$ cat config.mk
export PLATFORM = ihp-sg13g2
export DESIGN_NAME = branch_update_unit
export DESIGN_NICKNAME = d
export VERILOG_FILES = /design/src/rtl/branch_update_unit.sv
export SDC_FILE = /design/constraint.sdc
export NUM_CORES = 1
export LEC_CHECK = 0
export BUFFER_PORTS_ARGS = -buffer_cell sg13g2_buf_1
export CAP_MARGIN = 20
export CORE_ASPECT_RATIO = 0.75
export CORE_MARGIN = 20
export CORE_UTILIZATION = 31
export DETAILED_ROUTE_END_ITERATION = 12
export SLEW_MARGIN = 30
export SYNTH_ARGS = -nofsm -noshare
export SYNTH_HDL_FRONTEND = slang
export SYNTH_SLANG_ARGS = --single-unit
$ cat constraint.sdc
create_clock -name CLK -period 1.9 [get_ports CLK]
set_input_delay 0.095 -clock CLK [delete_from_list [all_inputs] [get_ports CLK]]
set_output_delay 0.095 -clock CLK [all_outputs]
set_load 0.1 [all_outputs]
$ cat src/rtl/branch_update_unit.sv
// branch_update_unit: write-side companion of the branch target buffer.
// Queues resolved branches in a small FIFO, then for each one reads the
// current BTB frame, updates the 2-bit counter and target, and writes it back.
// Flags mispredictions and supplies the redirect PC to fetch.
// Optional macro BRANCH_UPDATE_STATS_EN adds branch/mispredict counters.
module branch_update_unit #(
  parameter int unsigned DEPTH = 4,
  parameter int unsigned IDX_W = 8
) (
  input  logic             CLK,
  input  logic             RST,
  input  logic             res_valid,
  input  logic [31:0]      res_pc,
  input  logic             res_taken,
  input  logic [31:0]      res_target,
  input  logic             res_pred_taken,
  input  logic [31:0]      res_pred_target,
  output logic             res_ready,
  output logic             mispredict,
  output logic [31:0]      redirect_pc,
  output logic [IDX_W-1:0] btb_rsel,
  input  logic [33:0]      btb_rdat,
  output logic             btb_wen,
  output logic [IDX_W-1:0] btb_wsel,
  output logic [33:0]      btb_wdat,
  output logic             busy
`ifdef BRANCH_UPDATE_STATS_EN
  ,
  output logic [31:0]      stat_branches,
  output logic [31:0]      stat_mispredicts
`endif
);

  localparam int unsigned PTR_W = $clog2(DEPTH);
  localparam logic [PTR_W:0]   CNT_FULL = (PTR_W+1)'(DEPTH);
  localparam logic [PTR_W:0]   CNT_ONE  = (PTR_W+1)'(1);
  localparam logic [PTR_W-1:0] PTR_ONE  = PTR_W'(1);

  typedef enum logic [1:0] {IDLE, LOOKUP, WRITE} state_e;

  // Only the BTB index bits of the PC are ever needed after the push.
  logic [IDX_W-1:0] fifo_idx_q [DEPTH];
  logic             fifo_taken_q [DEPTH];
  logic [31:0]      fifo_target_q [DEPTH];

  logic [PTR_W-1:0] head_q, head_d, tail_q, tail_d;
  logic [PTR_W:0]   count_q, count_d;
  state_e           state_q, state_d;
  logic [1:0]       old_state_q, old_state_d;
  logic [31:0]      old_target_q, old_target_d;
  logic [IDX_W-1:0] rsel_q, rsel_d, wsel_q, wsel_d;
  logic [33:0]      wdat_q, wdat_d;
  logic             mispredict_q, mispredict_d;
  logic [31:0]      redirect_q, redirect_d;

  logic             push, pop, wen_raw;
  logic [IDX_W-1:0] head_idx;
  logic             head_taken;
  logic [31:0]      head_target;
  logic [1:0]       new_state;

  // FIFO handshake, occupancy and misprediction detection
  always_comb begin
    res_ready    = (count_q != CNT_FULL);
    push         = res_valid && res_ready;
    pop          = (state_q == WRITE);
    head_d       = pop  ? head_q + PTR_ONE : head_q;
    tail_d       = push ? tail_q + PTR_ONE : tail_q;
    count_d      = count_q;
    if (push && !pop)      count_d = count_q + CNT_ONE;
    else if (!push && pop) count_d = count_q - CNT_ONE;
    mispredict_d = push && ((res_taken != res_pred_taken) ||
                            (res_taken && (res_target != res_pred_target)));
    redirect_d   = '0;
    if (mispredict_d) redirect_d = res_taken ? res_target : res_pc + 32'd4;
  end

  // Head entry fields and the saturating counter / target update
  always_comb begin
    head_idx    = fifo_idx_q[head_q];
    head_taken  = fifo_taken_q[head_q];
    head_target = fifo_target_q[head_q];
    if (head_taken) new_state = (old_state_q == 2'd3) ? 2'd3 : old_state_q + 2'd1;
    else            new_state = (old_state_q == 2'd0) ? 2'd0 : old_state_q - 2'd1;
  end

  // FSM next state and BTB port drive; index/data outputs hold outside their phase
  always_comb begin
    state_d      = state_q;
    old_state_d  = old_state_q;
    old_target_d = old_target_q;
    rsel_d       = rsel_q;
    wsel_d       = wsel_q;
    wdat_d       = wdat_q;
    wen_raw      = 1'b0;
    case (state_q)
      IDLE: begin
        if (count_q != '0) state_d = LOOKUP;
      end
      LOOKUP: begin
        rsel_d       = head_idx;
        old_state_d  = btb_rdat[33:32];
        old_target_d = btb_rdat[31:0];
        state_d      = WRITE;
      end
      WRITE: begin
        wen_raw = 1'b1;
        wsel_d  = head_idx;
        wdat_d  = {new_state, head_taken ? head_target : old_target_q};
        state_d = (count_d != '0) ? LOOKUP : IDLE;
      end
      default: state_d = IDLE;
    endcase
    btb_rsel = rsel_d;
    btb_wsel = wsel_d;
    btb_wdat = wdat_d;
    btb_wen  = wen_raw && !RST;
  end

  // Control and status registers
  always_ff @(posedge CLK) begin
    if (RST) begin
      head_q       <= '0;
      tail_q       <= '0;
      count_q      <= '0;
      state_q      <= IDLE;
      old_state_q  <= '0;
      old_target_q <= '0;
      rsel_q       <= '0;
      wsel_q       <= '0;
      wdat_q       <= '0;
      mispredict_q <= 1'b0;
      redirect_q   <= '0;
    end else begin
      head_q       <= head_d;
      tail_q       <= tail_d;
      count_q      <= count_d;
      state_q      <= state_d;
      old_state_q  <= old_state_d;
      old_target_q <= old_target_d;
      rsel_q       <= rsel_d;
      wsel_q       <= wsel_d;
      wdat_q       <= wdat_d;
      mispredict_q <= mispredict_d;
      redirect_q   <= redirect_d;
    end
  end

  // FIFO storage write on push
  always_ff @(posedge CLK) begin
    if (push && !RST) begin
      fifo_idx_q[tail_q]    <= res_pc[IDX_W+1:2];
      fifo_taken_q[tail_q]  <= res_taken;
      fifo_target_q[tail_q] <= res_target;
    end
  end

  assign mispredict  = mispredict_q;
  assign redirect_pc = redirect_q;
  assign busy        = (state_q != IDLE) || (count_q != '0);

`ifdef BRANCH_UPDATE_STATS_EN
  logic [31:0] stat_br_q, stat_br_d, stat_mis_q, stat_mis_d;

  // Branch and mispredict counters, wrapping naturally
  always_comb begin
    stat_br_d  = push ? stat_br_q + 32'd1 : stat_br_q;
    stat_mis_d = mispredict_d ? stat_mis_q + 32'd1 : stat_mis_q;
  end

  // Statistics registers
  always_ff @(posedge CLK) begin
    if (RST) begin
      stat_br_q  <= '0;
      stat_mis_q <= '0;
    end else begin
      stat_br_q  <= stat_br_d;
      stat_mis_q <= stat_mis_d;
    end
  end

  assign stat_branches    = stat_br_q;
  assign stat_mispredicts = stat_mis_q;
`endif

endmodule

==> results by stage, run 1 <==
Run status:
- The run finished with clean final reports.

Timing:
- The setup clock skew after layout is 5.35 ps.
- The worst path needs 1790 ps of the cycle, external delays included.
- Once routing completed, OpenROAD measured the worst setup slack at 108 ps.
- Setup violations remaining at the end of the flow were counted as 0.
- Setup repair after global routing left no endpoint under its margin.
- The transition time of the tightest slew-check pin is 446 ps.
- The share of the cycle needed by the critical path after routing is 0.943.
- The total count of hold-check failures in the final report is 0.
- The achievable clock frequency is 0.558 GHz.
- Measured against its own limit, the worst slew margin works out to 0.822.
- The number of max-fanout violations in the final report is 0.
- The max-slew violation count came to 0.

Global routing:
- The via count of the first global-routing pass is 11.1k.
- The number of antenna violations at the first check in global routing was 1.
- The most congested layer reported by global routing is Metal2.
- The remaining global-route overflow is 0.
- For this run, global-route usage on Metal2 was measured as 0.179.
- The first global-routing pass estimated 88700 um of wire.
- The Metal4 track utilization from global routing is 0.
- The global router's overall resource usage is 0.0717.
- For this run, global-route usage on Metal3 was measured as 0.114.
- The largest net degree at the start of global routing is 9.

Detailed routing:
- After detailed routing, the total wire length is 61400 um.
- The post-detailed-route count of antenna-violating nets is 0.
- The remaining routing DRC violations is 0.
- The first-pass iteration count of the detailed router is 4.
- The routed layout has 10.3k vias.
- In this run, the number of DRC markers left after iteration 0 of detailed routing was 490.
- The number of vias per cell is 5.59.
- The post-detailed-route wirelength per cell is 33.4 um.

Clocking:
- The TritonCTS clock tree is built.
- The clock slew at the register clock pins of the worst setup and hold paths is 30 ps.
- The clock latency at the later pin of the worst-skew pair is 270 ps.
- The tree is rooted in a sg13g2_buf_16.
- For this design, the sink count on the clock tree is 292.
- Buffers inserted during clock tree synthesis total 46.
- The maximum level of the CTS H-tree is 3.
- The clock passes through at most 3 buffers.

Min path:
- The type of the worst min-delay path is in2reg.

Floorplan:
- The floorplan step defined a die boundary enclosing 0.109 mm^2.
- The site row count is 65.
- The initial core utilization is 0.317.
- From left edge to right edge, the die measures 375 um.
- The floorplan step set the die height to 291 um.
- The area of the core is 0.0822 mm^2.
- The inserted tap cell count is 0.
- The total I/O pin count is 221.

Synth:
- The share of the Yosys chip area taken by registers is 0.549.
- The leading area contributor after synthesis is sg13g2_dfrbpq_1.
- The post-synthesis cell type count is 31.
- The synthesis warning total is 1.
- By area the synthesized netlist is led by sg13g2_dfrbpq_1 (55%), sg13g2_mux2_1 (13%), sg13g2_mux4_1 (6.0%).
- The share of the synthesized area in the top cell type is 0.549.
- The post-synthesis cell area is 0.0261 mm^2.
- The post-synthesis register bit count is 292.
- The most used flip-flop cell after synthesis is sg13g2_dfrbpq_1.
- The post-synthesis average cell area is 21.1 um^2.
- In the synthesized netlist, the number of instances is 1233.

Layout:
- The share of final-layout standard cells stronger than drive strength 1 is 0.0762.
- The final design area excluding fillers is 0.0332 mm^2.
- The total inserted antenna cells is 0.
- The number of nets in the layout is 1971.
- The synthesis-to-finish area growth is 27.3%.

Setup path:
- The buffering stage count on the worst path with inverters included is 4.
- The largest stage delay on the critical path is 290 ps.
- Walking the worst path, the cells encountered are mux4_1, buf_8, buf_2, buf_1, nor2b_1, a21oi_1, o21ai_1, buf_8.
- For the worst setup path, the data arrival time is 1700 ps.
- The cell repeated most along the worst path is sg13g2_buf_8.
- The worst reg2reg path startpoint is count_q[2].
- The worst-case register-to-register setup slack is 210 ps.
- The length in cells of the worst reg-to-reg path is 7.
- STA classifies the critical path startpoint as a flop.
- The endpoint of the worst register-to-register path is redirect_pc[17].
- The critical path is of the reg2out type.
- In this run the number of cells on the critical path is 8.
- The largest delay contributor family on the critical path is buffers and inverters.
- The sort of element at the end of the critical path is a primary output.
- The required time at the endpoint of the critical path is 1800 ps.
- The most critical setup path has its endpoint at btb_wdat[29].
- The slowest stage of the critical path is the sg13g2_mux4_1 cell.
- Along the worst path, the maximum fanout reaches 8.

Place:
- The final RePlAce weighted congestion is 0.517.
- The worst setup timing slack at the placement stage is 19.8 ps.
- The placed wire-length estimate after detailed placement is 49900 um.
- The cell area reported after detailed placement is 0.0304 mm^2.
- The number of buffers inserted by port buffering is 220.

Run:
- The count of maximum capacitance violations is 0.

Power:
- In this run the power density over the cells is 654 mW/mm^2.
- The reported leakage power is 3290 nW.
- The worst-case IR drop observed on VDD is 6970 uV.
==> cells in the mapped netlist (20+ instances only) <==
| master | number |
|---|---|
| sg13g2_dfrbpq_1 | 292 |
| sg13g2_mux2_1 | 187 |
| sg13g2_nand2_1 | 108 |
| sg13g2_nor2b_1 | 106 |
| sg13g2_a21oi_1 | 86 |
| sg13g2_buf_1 | 85 |
| sg13g2_o21ai_1 | 47 |
| sg13g2_mux4_1 | 41 |
| sg13g2_nor3_1 | 41 |
| sg13g2_xor2_1 | 40 |
| sg13g2_nor4_1 | 29 |
| sg13g2_nor2_1 | 28 |
| sg13g2_buf_2 | 20 |
==> worst min-delay path by stage <==
stage / start / to / slack (ps) / cells after the start
floorplan: btb_rdat[32] / old_state_q[0] / 200 / 2
global placement: btb_rdat[33] / old_state_q[1] / 270 / 3
detailed placement: btb_rdat[17] / old_target_q[17] / 270 / 3
CTS: btb_rdat[30] / old_target_q[30] / 0.3 / 3
global route: btb_rdat[10] / old_target_q[10] / 8 / 3
finish: btb_rdat[10] / old_target_q[10] / 30 / 3
==> stage by stage <==
step / power, W / std cells / hold slack (ps) / utilization / TNS, ps
final: 0.0217 / 1838 / 28.6 / 0.403 / 0
after global routing: 0.0224 / 1838 / 7.54 / 0.403 / 0
after CTS: 0.0218 / 1838 / 0.317 / 0.403 / 0
after detailed placement: 0.0161 / 1757 / 269 / 0.370 / 0
after global placement: 0.0159 / 1757 / 268 / 0.370 / 0
after floorplan: 0.0144 / 1524 / 201 / - / -469
==> worst reg2reg max path: cells and delay by family, from the launching register on <==
family,cells,stage delay (ps)
AND/OR/NAND/NOR,3,360
flip-flops,1,250
AO/OA/AOI/OAI,2,540
buffers and inverters,2,410
==> cells by family after synthesis <==
| kind of cell | count (synthesis) | share of synthesized area |
|---|---|---|
| mux | 228 | 0.190 |
| compound gates | 136 | 0.0477 |
| flops | 292 | 0.549 |
| buf+inv | 154 | 0.0572 |
| simple gates | 367 | 0.125 |
| xor+xnor | 55 | 0.0306 |
| other cells | 1 | 0.000278 |
==> metal layers <==
metal	vias to the layer above	part of all wire	wire length [um]
Metal5	-	0	0
Metal4	0	0.010	615
Metal3	103	0.43	26600
Metal2	4736	0.56	34200
Metal1	5442	-	-
==> state kept, by name, indices dropped and copies added (netlist names), named ones only <==
| signal | flops |
|---|---|
| rsel_q | 8 |
| old_target_q | 32 |
| fifo_target_q | 128 |
| wsel_q | 8 |
| state_q | 2 |
| old_state_q | 2 |
| fifo_idx_q | 32 |
| redirect_pc | 32 |
| count_q | 3 |
| fifo_taken_q | 4 |
| mispredict | 1 |
| head_q | 2 |
| wdat_q | 34 |
| tail_q | 2 |
==> cell usage in the layout (no fill, tap or decap), drive strengths merged <==
cell / n
nor2b: 106
mux2: 187
nand2: 108
buf: 422
and2: 2
a22oi: 2
tiehi: 292
mux4: 41
nor3: 42
and3: 2
or2: 4
dlygate4sd3: 28
a21oi: 86
xnor2: 15
or4: 3
dfrbpq: 292
o21ai: 47
nand3: 10
nand4: 11
a221oi: 1
inv: 18
nor2: 28
xor2: 40
nand2b: 15
nor4: 34
and4: 2
==> area by class of cell <==
cell class / instances / area (um^2)
tie cells: 292 / 2120
repair buffers: 401 / 4160
clock inverters: 1 / 10.9
fillers: 4930 / 49000
inverters: 17 / 92.5
flip-flops and latches: 292 / 14300
multi-input cells: 786 / 10300
clock buffers: 49 / 2220
==> power breakdown <==
group          switching [W]  internal, W
sequential          0.000600       0.0106
combinational        0.00255      0.00223
clock                0.00191      0.00376
total                0.00507       0.0166
==> repair_timing <==
item | CTS | global route
hold buffers | 28 | 0
pin swaps | 1 | 0
resized for setup | 1 | 5
hold endpoints to repair | 28 | 0
setup buffers | 3 | 0
setup endpoints to repair | 8 | 11
Power figures use the tool's default switching activity.
==> run 2: changes to the inputs <==
Settings changed: CORE_ASPECT_RATIO 0.75 to 1.75.
==> run 2 against run 1 <==
Against the previous run:
- clock power is essentially flat
- global-route usage grew 0.082 points
- sequential power is essentially flat
- sequential share of layout area shrank 0.18 points
- utilization shrank 0.094 points
- register-to-register slack gained 50 ps
- hold slack gained 21 ps
- fmax grew 2.9%
- critical path type unchanged
- largest cell class unchanged
==> results by stage, run 2 (synthesis gave the netlist of run 1 again) <==
Place:
- Including well taps, the total number of placed cells is 1767.
- Input and output buffers added on the ports amount to 220.
- At the end of routability-driven placement, the weighted congestion stood at 0.566.
- The placed wire-length estimate after detailed placement is 49000 um.
- In this run the cell area measured after placement is 0.0305 mm^2.

Setup path:
- STA classifies the critical path startpoint as a flop.
- Data arrives at the worst endpoint at 1650 ps.
- Of all nets on the critical path, the largest fanout is 8.
- The required time at the endpoint of the critical path is 1800 ps.
- The worst setup path is captured at a primary output.
- The category of the critical setup timing path is reg2out.

Layout:
- The total inserted antenna cells is 0.
- The register with the most flip-flops is fifo_target_q.
- In the final layout, the registers with the most flip-flops are fifo_target_q: 128 flops, wdat_q: 34 flops.
- The count of fill cells added during filler insertion is 4974.
- The synthesis-to-finish area growth is 27.8%.
- Once layout is done, the placed cells without fillers occupy 0.0333 mm^2.
- In the final layout, the share of cells above drive strength 1 is 0.0794.
- The register with the most flip-flops in the layout has 128 of them.
- After the last flow step, the layout net total stands at 1984.
- Leaving out fill and tap cells, the most frequent cells in the layout are sg13g2_dfrbpq_1 (292), sg13g2_tiehi (292), sg13g2_buf_1 (291), sg13g2_mux2_1 (187), sg13g2_nand2_1 (108).
- Excluding fillers, the count of instances in the completed layout stands at 1851.

Timing:
- Setup repair after global routing left no endpoint under its margin.
- For the pin with the worst max-slew slack, the measured transition is 490 ps.
- The number of max-fanout violations in the final report is 0.
- The setup violation total in the final timing report is 0.
- The tightest hold path in the finished design has a slack of 49.1 ps.
- Measured against its own limit, the worst slew margin works out to 0.805.
- The share of the cycle needed by the critical path after routing is 0.916.
- The time the worst path needs with I/O delays and setup is 1740 ps.
- The total count of hold-check failures in the final report is 0.
- The max-slew violation count is 0.
- The achievable clock frequency is 0.574 GHz.
- In the final timing run, aggregate negative setup slack is 0 ps.
- The clock arrives with 6.34 ps of skew.

Clocking:
- Clock tree synthesis inserted a total of 46 buffers.
- The later pin in the worst-skew pair is clocked with a latency of 270 ps.
- The longest clock path from root to sink contains 3 buffers.
- The clock net in this run drives a total of 292 sinks.
- TritonCTS built the clock tree.
- After clock tree synthesis, the clock-pin slew on the worst setup and hold paths is 20 ps.
- Clock tree synthesis selected as its root buffer the cell sg13g2_buf_16.
- The maximum level of the CTS H-tree is 3.

Floorplan:
- The initial core utilization is 0.315.
- During tapcell insertion the tool placed 0 well taps.
- The die covers 0.110 mm^2.
- The area of the core is 0.0827 mm^2.
- The site row count is 100.
- The floorplan step set the die height to 424 um.
- The total I/O pin count is 221.
- The horizontal die dimension is 259 um.

Global routing:
- Entering global routing, the biggest net connects 9 pins.
- The remaining global-route overflow is 0.
- The number of antenna violations at the first check in global routing is 0.
- In the global route stage, overall resource usage came out at 0.0725.
- The via count of the first global-routing pass is 11.1k.
- The wire length of the first global-routing pass is 88100 um.

Power:
- For this design the ratio of total power to cell area is 650 mW/mm^2.
- For this design the static power due to leakage is 3310 nW.
- The maximum resistive drop on vdd is 7840 uV.

Detailed routing:
- The detailed-route wire length is 60300 um.
- In the routed layout, each cell is associated on average with a via count of 5.58.
- The first-pass iteration count of the detailed router is 4.
- The remaining routing DRC violations is 0.
- The routed layout has 10.3k vias.
- The post-detailed-route wirelength per cell is 32.6 um.
- In this run the remaining antenna-violating nets after routing total 0.
- The number of DRC markers in iteration 0 is 491.

Run status:
- The run finished with clean final reports.

Run:
- Across the run, the number of max-cap violations was 0.

Min path:
- The path class of the tightest hold or removal check is in2reg.
-- run 2: worst max-delay path, cell delays in order, from the launching register on --
cell and delay (ps):
sg13g2_dfrbpq_1 240, sg13g2_buf_2 240, sg13g2_buf_2 250, sg13g2_mux4_1 290, sg13g2_a21oi_1 100, sg13g2_o21ai_1 110, sg13g2_buf_8 140
-- run 2: path summary, 6_finish.rpt --
path / start / to / slack (ps) / cells past startpoint
worst max-delay path: flop / btb_wdat[18] / 160 / 6
worst min-delay path: btb_rdat[17] / old_target_q[17] / 50 / 3
worst max register to register: count_q[2] / redirect_pc[1] / 260 / 8
worst min register to register: old_target_q[22] / old_target_q[22] / 290 / 2
-- run 2: per-stage QoR --
step,power [W],util,setup WS (ps)
detailed placement,0.0160,0.369,205
finish,0.0216,0.403,159
global placement,0.0159,0.369,235
global route,0.0224,0.403,13.4
CTS,0.0218,0.402,25.1
floorplan,0.0144,-,-22.1
-- run 2: power by group --
part | switching (W) | internal [W]
clock network | 0.00192 | 0.00376
logic | 0.00251 | 0.00224
registers | 0.000584 | 0.0106
total | 0.00502 | 0.0166
-- run 2: area by class of cell --
type / instances / area (um^2) / area share
Sequential cell: 292 / 14300 / 0.430
Multi-Input combinational cell: 786 / 10300 / 0.308
Timing Repair Buffer: 414 / 4290 / 0.129
Clock buffer: 49 / 2220 / 0.0667
Tie cell: 292 / 2120 / 0.0636
Inverter: 17 / 92.5 / 0.00278
Clock inverter: 1 / 10.9 / 0.000327
-- run 2: metal layers --
layer,part of all wire,wire length (um),up-vias,GRT usage
Metal1,-,-,5478,-
Metal3,0.46,27900,151,0.118
Metal5,0.000050,3,-,0
Metal2,0.52,31300,4700,0.177
Metal4,0.018,1110,2,0.000350
-- run 2: what timing repair did --
item / CTS / global route
hold buffers: 33 / 0
setup buffers: 0 / 1
endpoints found under the hold margin: 33 / 0
endpoints found under the setup margin: 22 / 15
resized for setup: 2 / 4
==> run 3: changes to the inputs <==
Settings changed: CORE_UTILIZATION 31 to 62, PLACE_DENSITY set to 0.88.
==> run 3 against run 2 <==
Against the previous run:
- critical path depth did not move
- routed wire length fell by 9.6%
- non-clock buffer count fell by 15
- count of clock-buffer cells in the layout did not move
- critical path type unchanged
- critical endpoint is now btb_wdat[5]
- design area fell by 1.0%
- clock skew rose by 4.2 ps
- clock power fell by 9.2%
- die area fell by 45%
- global-route usage rose by 4.5 points
- worst setup slack got worse by 25 ps
==> results by stage, run 3 (synthesis gave the netlist of run 1 again) <==
Run status:
- The flow ran to the end, and the final reports show no timing, DRC or antenna violations.

Global routing:
- The remaining global-route overflow is 0.
- The first global-routing pass estimated 81700 um of wire.
- The global router's overall resource usage is 0.118.
- The via count of the first global-routing pass is 10.9k.
- The number of antenna violations at the first check in global routing was 0.
- The largest net degree at the start of global routing is 9.

Setup path:
- The worst register-to-register path has a depth of 9.
- Across all register-to-register paths, the minimum setup slack is 170 ps.
- The endpoint of the worst register-to-register path is fifo_target_q[0][20].
- The kind of start point of the critical path is a flop.
- The top fanout value on the critical path is 7.
- For the worst setup path, the data required time is 1800 ps.
- For the worst setup path, the data arrival time is 1670 ps.
- The worst reg2reg path startpoint is count_q[2].
- STA classifies the critical path endpoint as a primary output.
- The critical path in this run is classified as reg2out.

Power:
- The final total power is 0.0211 W.
- The proportion of power drawn by the clock network is 0.244.
- The power density over cell area is 641 mW/mm^2.
- Of the total power, the share spent switching nets is 0.232.
- The cell internal power dissipation is 0.0162 W.
- Summed over all cells, the static leakage comes to 811 nW.
- The share of total power dissipated in combinational logic is 0.222.
- The share of total power dissipated in sequential elements is 0.533.
- The maximum resistive drop on vdd is 7760 uV.
- The switching power is 0.00490 W.

Layout:
- The number of nets in the layout is 1969.
- For this run, the share of the core covered by cells in the final layout is 0.795.
- The final design area excluding fillers is 0.0330 mm^2.
- The library cell used most frequently in the layout, excluding fill and tap cells, is sg13g2_tiehi.
- The number of antenna diodes in the final layout is 0.
- Compared with the post-synthesis result, the final layout area differs by 26.5%.
- The register with the most flip-flops in the layout has 128 of them.
- In the final layout, the share of cells above drive strength 1 is 0.0719.
- The count of fill cells added during filler insertion is 1467.
- More flip-flops sit in one register than any other, and that register is fifo_target_q.
- The largest registers in the layout are fifo_target_q: 128 flops, wdat_q: 34 flops.
- Leaving out fill and tap cells, the most frequent cells in the layout are sg13g2_tiehi (292), sg13g2_dfrbpq_1 (291), sg13g2_buf_1 (290), sg13g2_mux2_1 (187), sg13g2_nand2_1 (108).

Timing:
- The number of max-fanout violations in the final report is 0.
- The worst slew slack as a fraction of its limit is 0.812.
- The max-slew violation count came to 0.
- Setup repair after global routing left no endpoint under its margin.
- The setup violation total in the final timing report is 0.
- The setup clock skew after layout is 10.5 ps.
- In the finished design, the share of the clock period the worst path needs comes to 0.929.
- The routed design could run at a clock period as short as 1770 ps.
- The transition time of the tightest slew-check pin is 472 ps.
- The total count of hold-check failures in the final report was 0.
- Across all setup checks in the final design, the least slack found is 134 ps.
- The achievable clock frequency is 0.566 GHz.

Floorplan:
- The site row count is 71.
- The die covers 0.0607 mm^2.
- The horizontal die dimension is 195 um.
- The initial utilization of the core area, before any placement, comes to 0.628.
- In this run the vertical extent of the chip is 311 um.
- The inserted tap cell count is 0.
- The total I/O pin count is 221.
- The area of the core is 0.0415 mm^2.

Place:
- In this run the tool buffered the top-level ports with 220 buffer cells.
- The cell area reported after detailed placement is 0.0303 mm^2.
- At the end of routability-driven placement, the weighted congestion stood at 0.587.
- The placed wire-length estimate after detailed placement is 41500 um.
- The worst setup timing slack at the placement stage is 186 ps.

Clocking:
- The longest clock path from root to sink contains 3 buffers.
- The total CTS buffers is 46.
- Clock-pin slew was measured on the worst setup and hold paths at 30 ps.
- The maximum level of the CTS H-tree is 3.
- The total number of clock tree sinks is 292.
- TritonCTS built the clock tree.
- The tree is rooted in a sg13g2_buf_8.
- At the later pin of the worst-skew pair, clock insertion delay measures 310 ps.

Detailed routing:
- The Metal3 wire length is 22800 um.
- The remaining routing DRC violations is 0.
- The number of DRC markers in iteration 0 is 607.
- For this run, the detailed router's first-pass iteration total came to 5.
- The routed length on Metal4 is 2450 um.
- The post-detailed-route wirelength per cell is 29.7 um.
- The total number of vias is 10.8k.
- The detailed-route wire length is 54400 um.
- The count of nets left with antenna violations once routing finished came out at 0.
- In the final routing, the length of wire on Metal2 measures 29200 um.
- The highest metal layer with signal wires is Metal5.
- Using the TritonRoute via totals, the vias-per-cell ratio works out to 5.86.

Min path:
- The startpoint identified for the worst hold timing path is res_pc[1].
- The worst hold path was traced through 4 stages.
- The path with the worst hold slack has its endpoint at redirect_pc[1].
- The path class of the tightest hold or removal check is in2reg.

Run:
- The tool flagged a number of max-cap violations equal to 0.
[run 3: changes by cell type in the layout (fill, tap and decap cells not counted), sizes merged]
| cell | delta |
|---|---|
| buf | -17 |
| dlygate4sd3 | +2 |
[run 3: power by group through the flow]
stage / Sequential [W] / Combinational (W) / Clock, W
after global placement: 0.0112 / 0.00445 / 0
after floorplan: 0.0111 / 0.00331 / 0
after detailed placement: 0.0113 / 0.00456 / 0
after global routing: 0.0114 / 0.00501 / 0.00538
after CTS: 0.0113 / 0.00467 / 0.00519
final: 0.0113 / 0.00470 / 0.00516
[run 3: timing repair]
action / CTS / global route
setup endpoints to repair: 34 / 30
pin swaps: 0 / 3
setup buffers: 1 / 6
resized for setup: 3 / 2
cloned: 0 / 0
endpoints found under the hold margin: 35 / 0
hold buffers: 35 / 0
[run 3: layout make-up]
type                       instances  area, um^2  area share
inverter                          17        92.5     0.00281
timing repair buffer             399        4150       0.126
clock buffer                      49        2030      0.0615
sequential                       292       14300       0.434
tie                              292        2120      0.0643
multi-input combinational        786       10300       0.311
clock inverter                     1        10.9    0.000330
[run 3: per-stage QoR]
stage               hold WS (ps)  setup TNS, ps  cells
floorplan                    201           -469   1524
global placement             265              0   1744
detailed placement           269              0   1744
CTS                         2.10              0   1830
global route                1.75              0   1836
finish                      28.1              0   1836
[run 3: worst max path at each step]
stage                     from                    to  slack [ps]  cells past startpoint
floorplan                 flop            wdat_q[28]         -20                      8
global placement          flop          btb_wdat[24]         280                      5
detailed placement  count_q[1]  fifo_target_q[0][20]         190                      7
CTS                       flop          btb_wdat[27]          60                      5
global route              flop           btb_wdat[4]           7                      6
finish                    flop           btb_wdat[5]         130                      6
[run 3: metal layers]
layer | vias to the layer above | global-route usage
Metal1 | 5463 | -
Metal2 | 4948 | 0.308
Metal3 | 342 | 0.172
Metal4 | 5 | 0.00683
Metal5 | - | 0
[run 3: critical path, cell delays in order, from the launching register on]
cell and delay, ps:
sg13g2_dfrbpq_1 320, sg13g2_buf_2 220, sg13g2_buf_1 220, sg13g2_mux4_1 160, sg13g2_a21oi_1 80, sg13g2_o21ai_1 190
sg13g2_buf_8 160
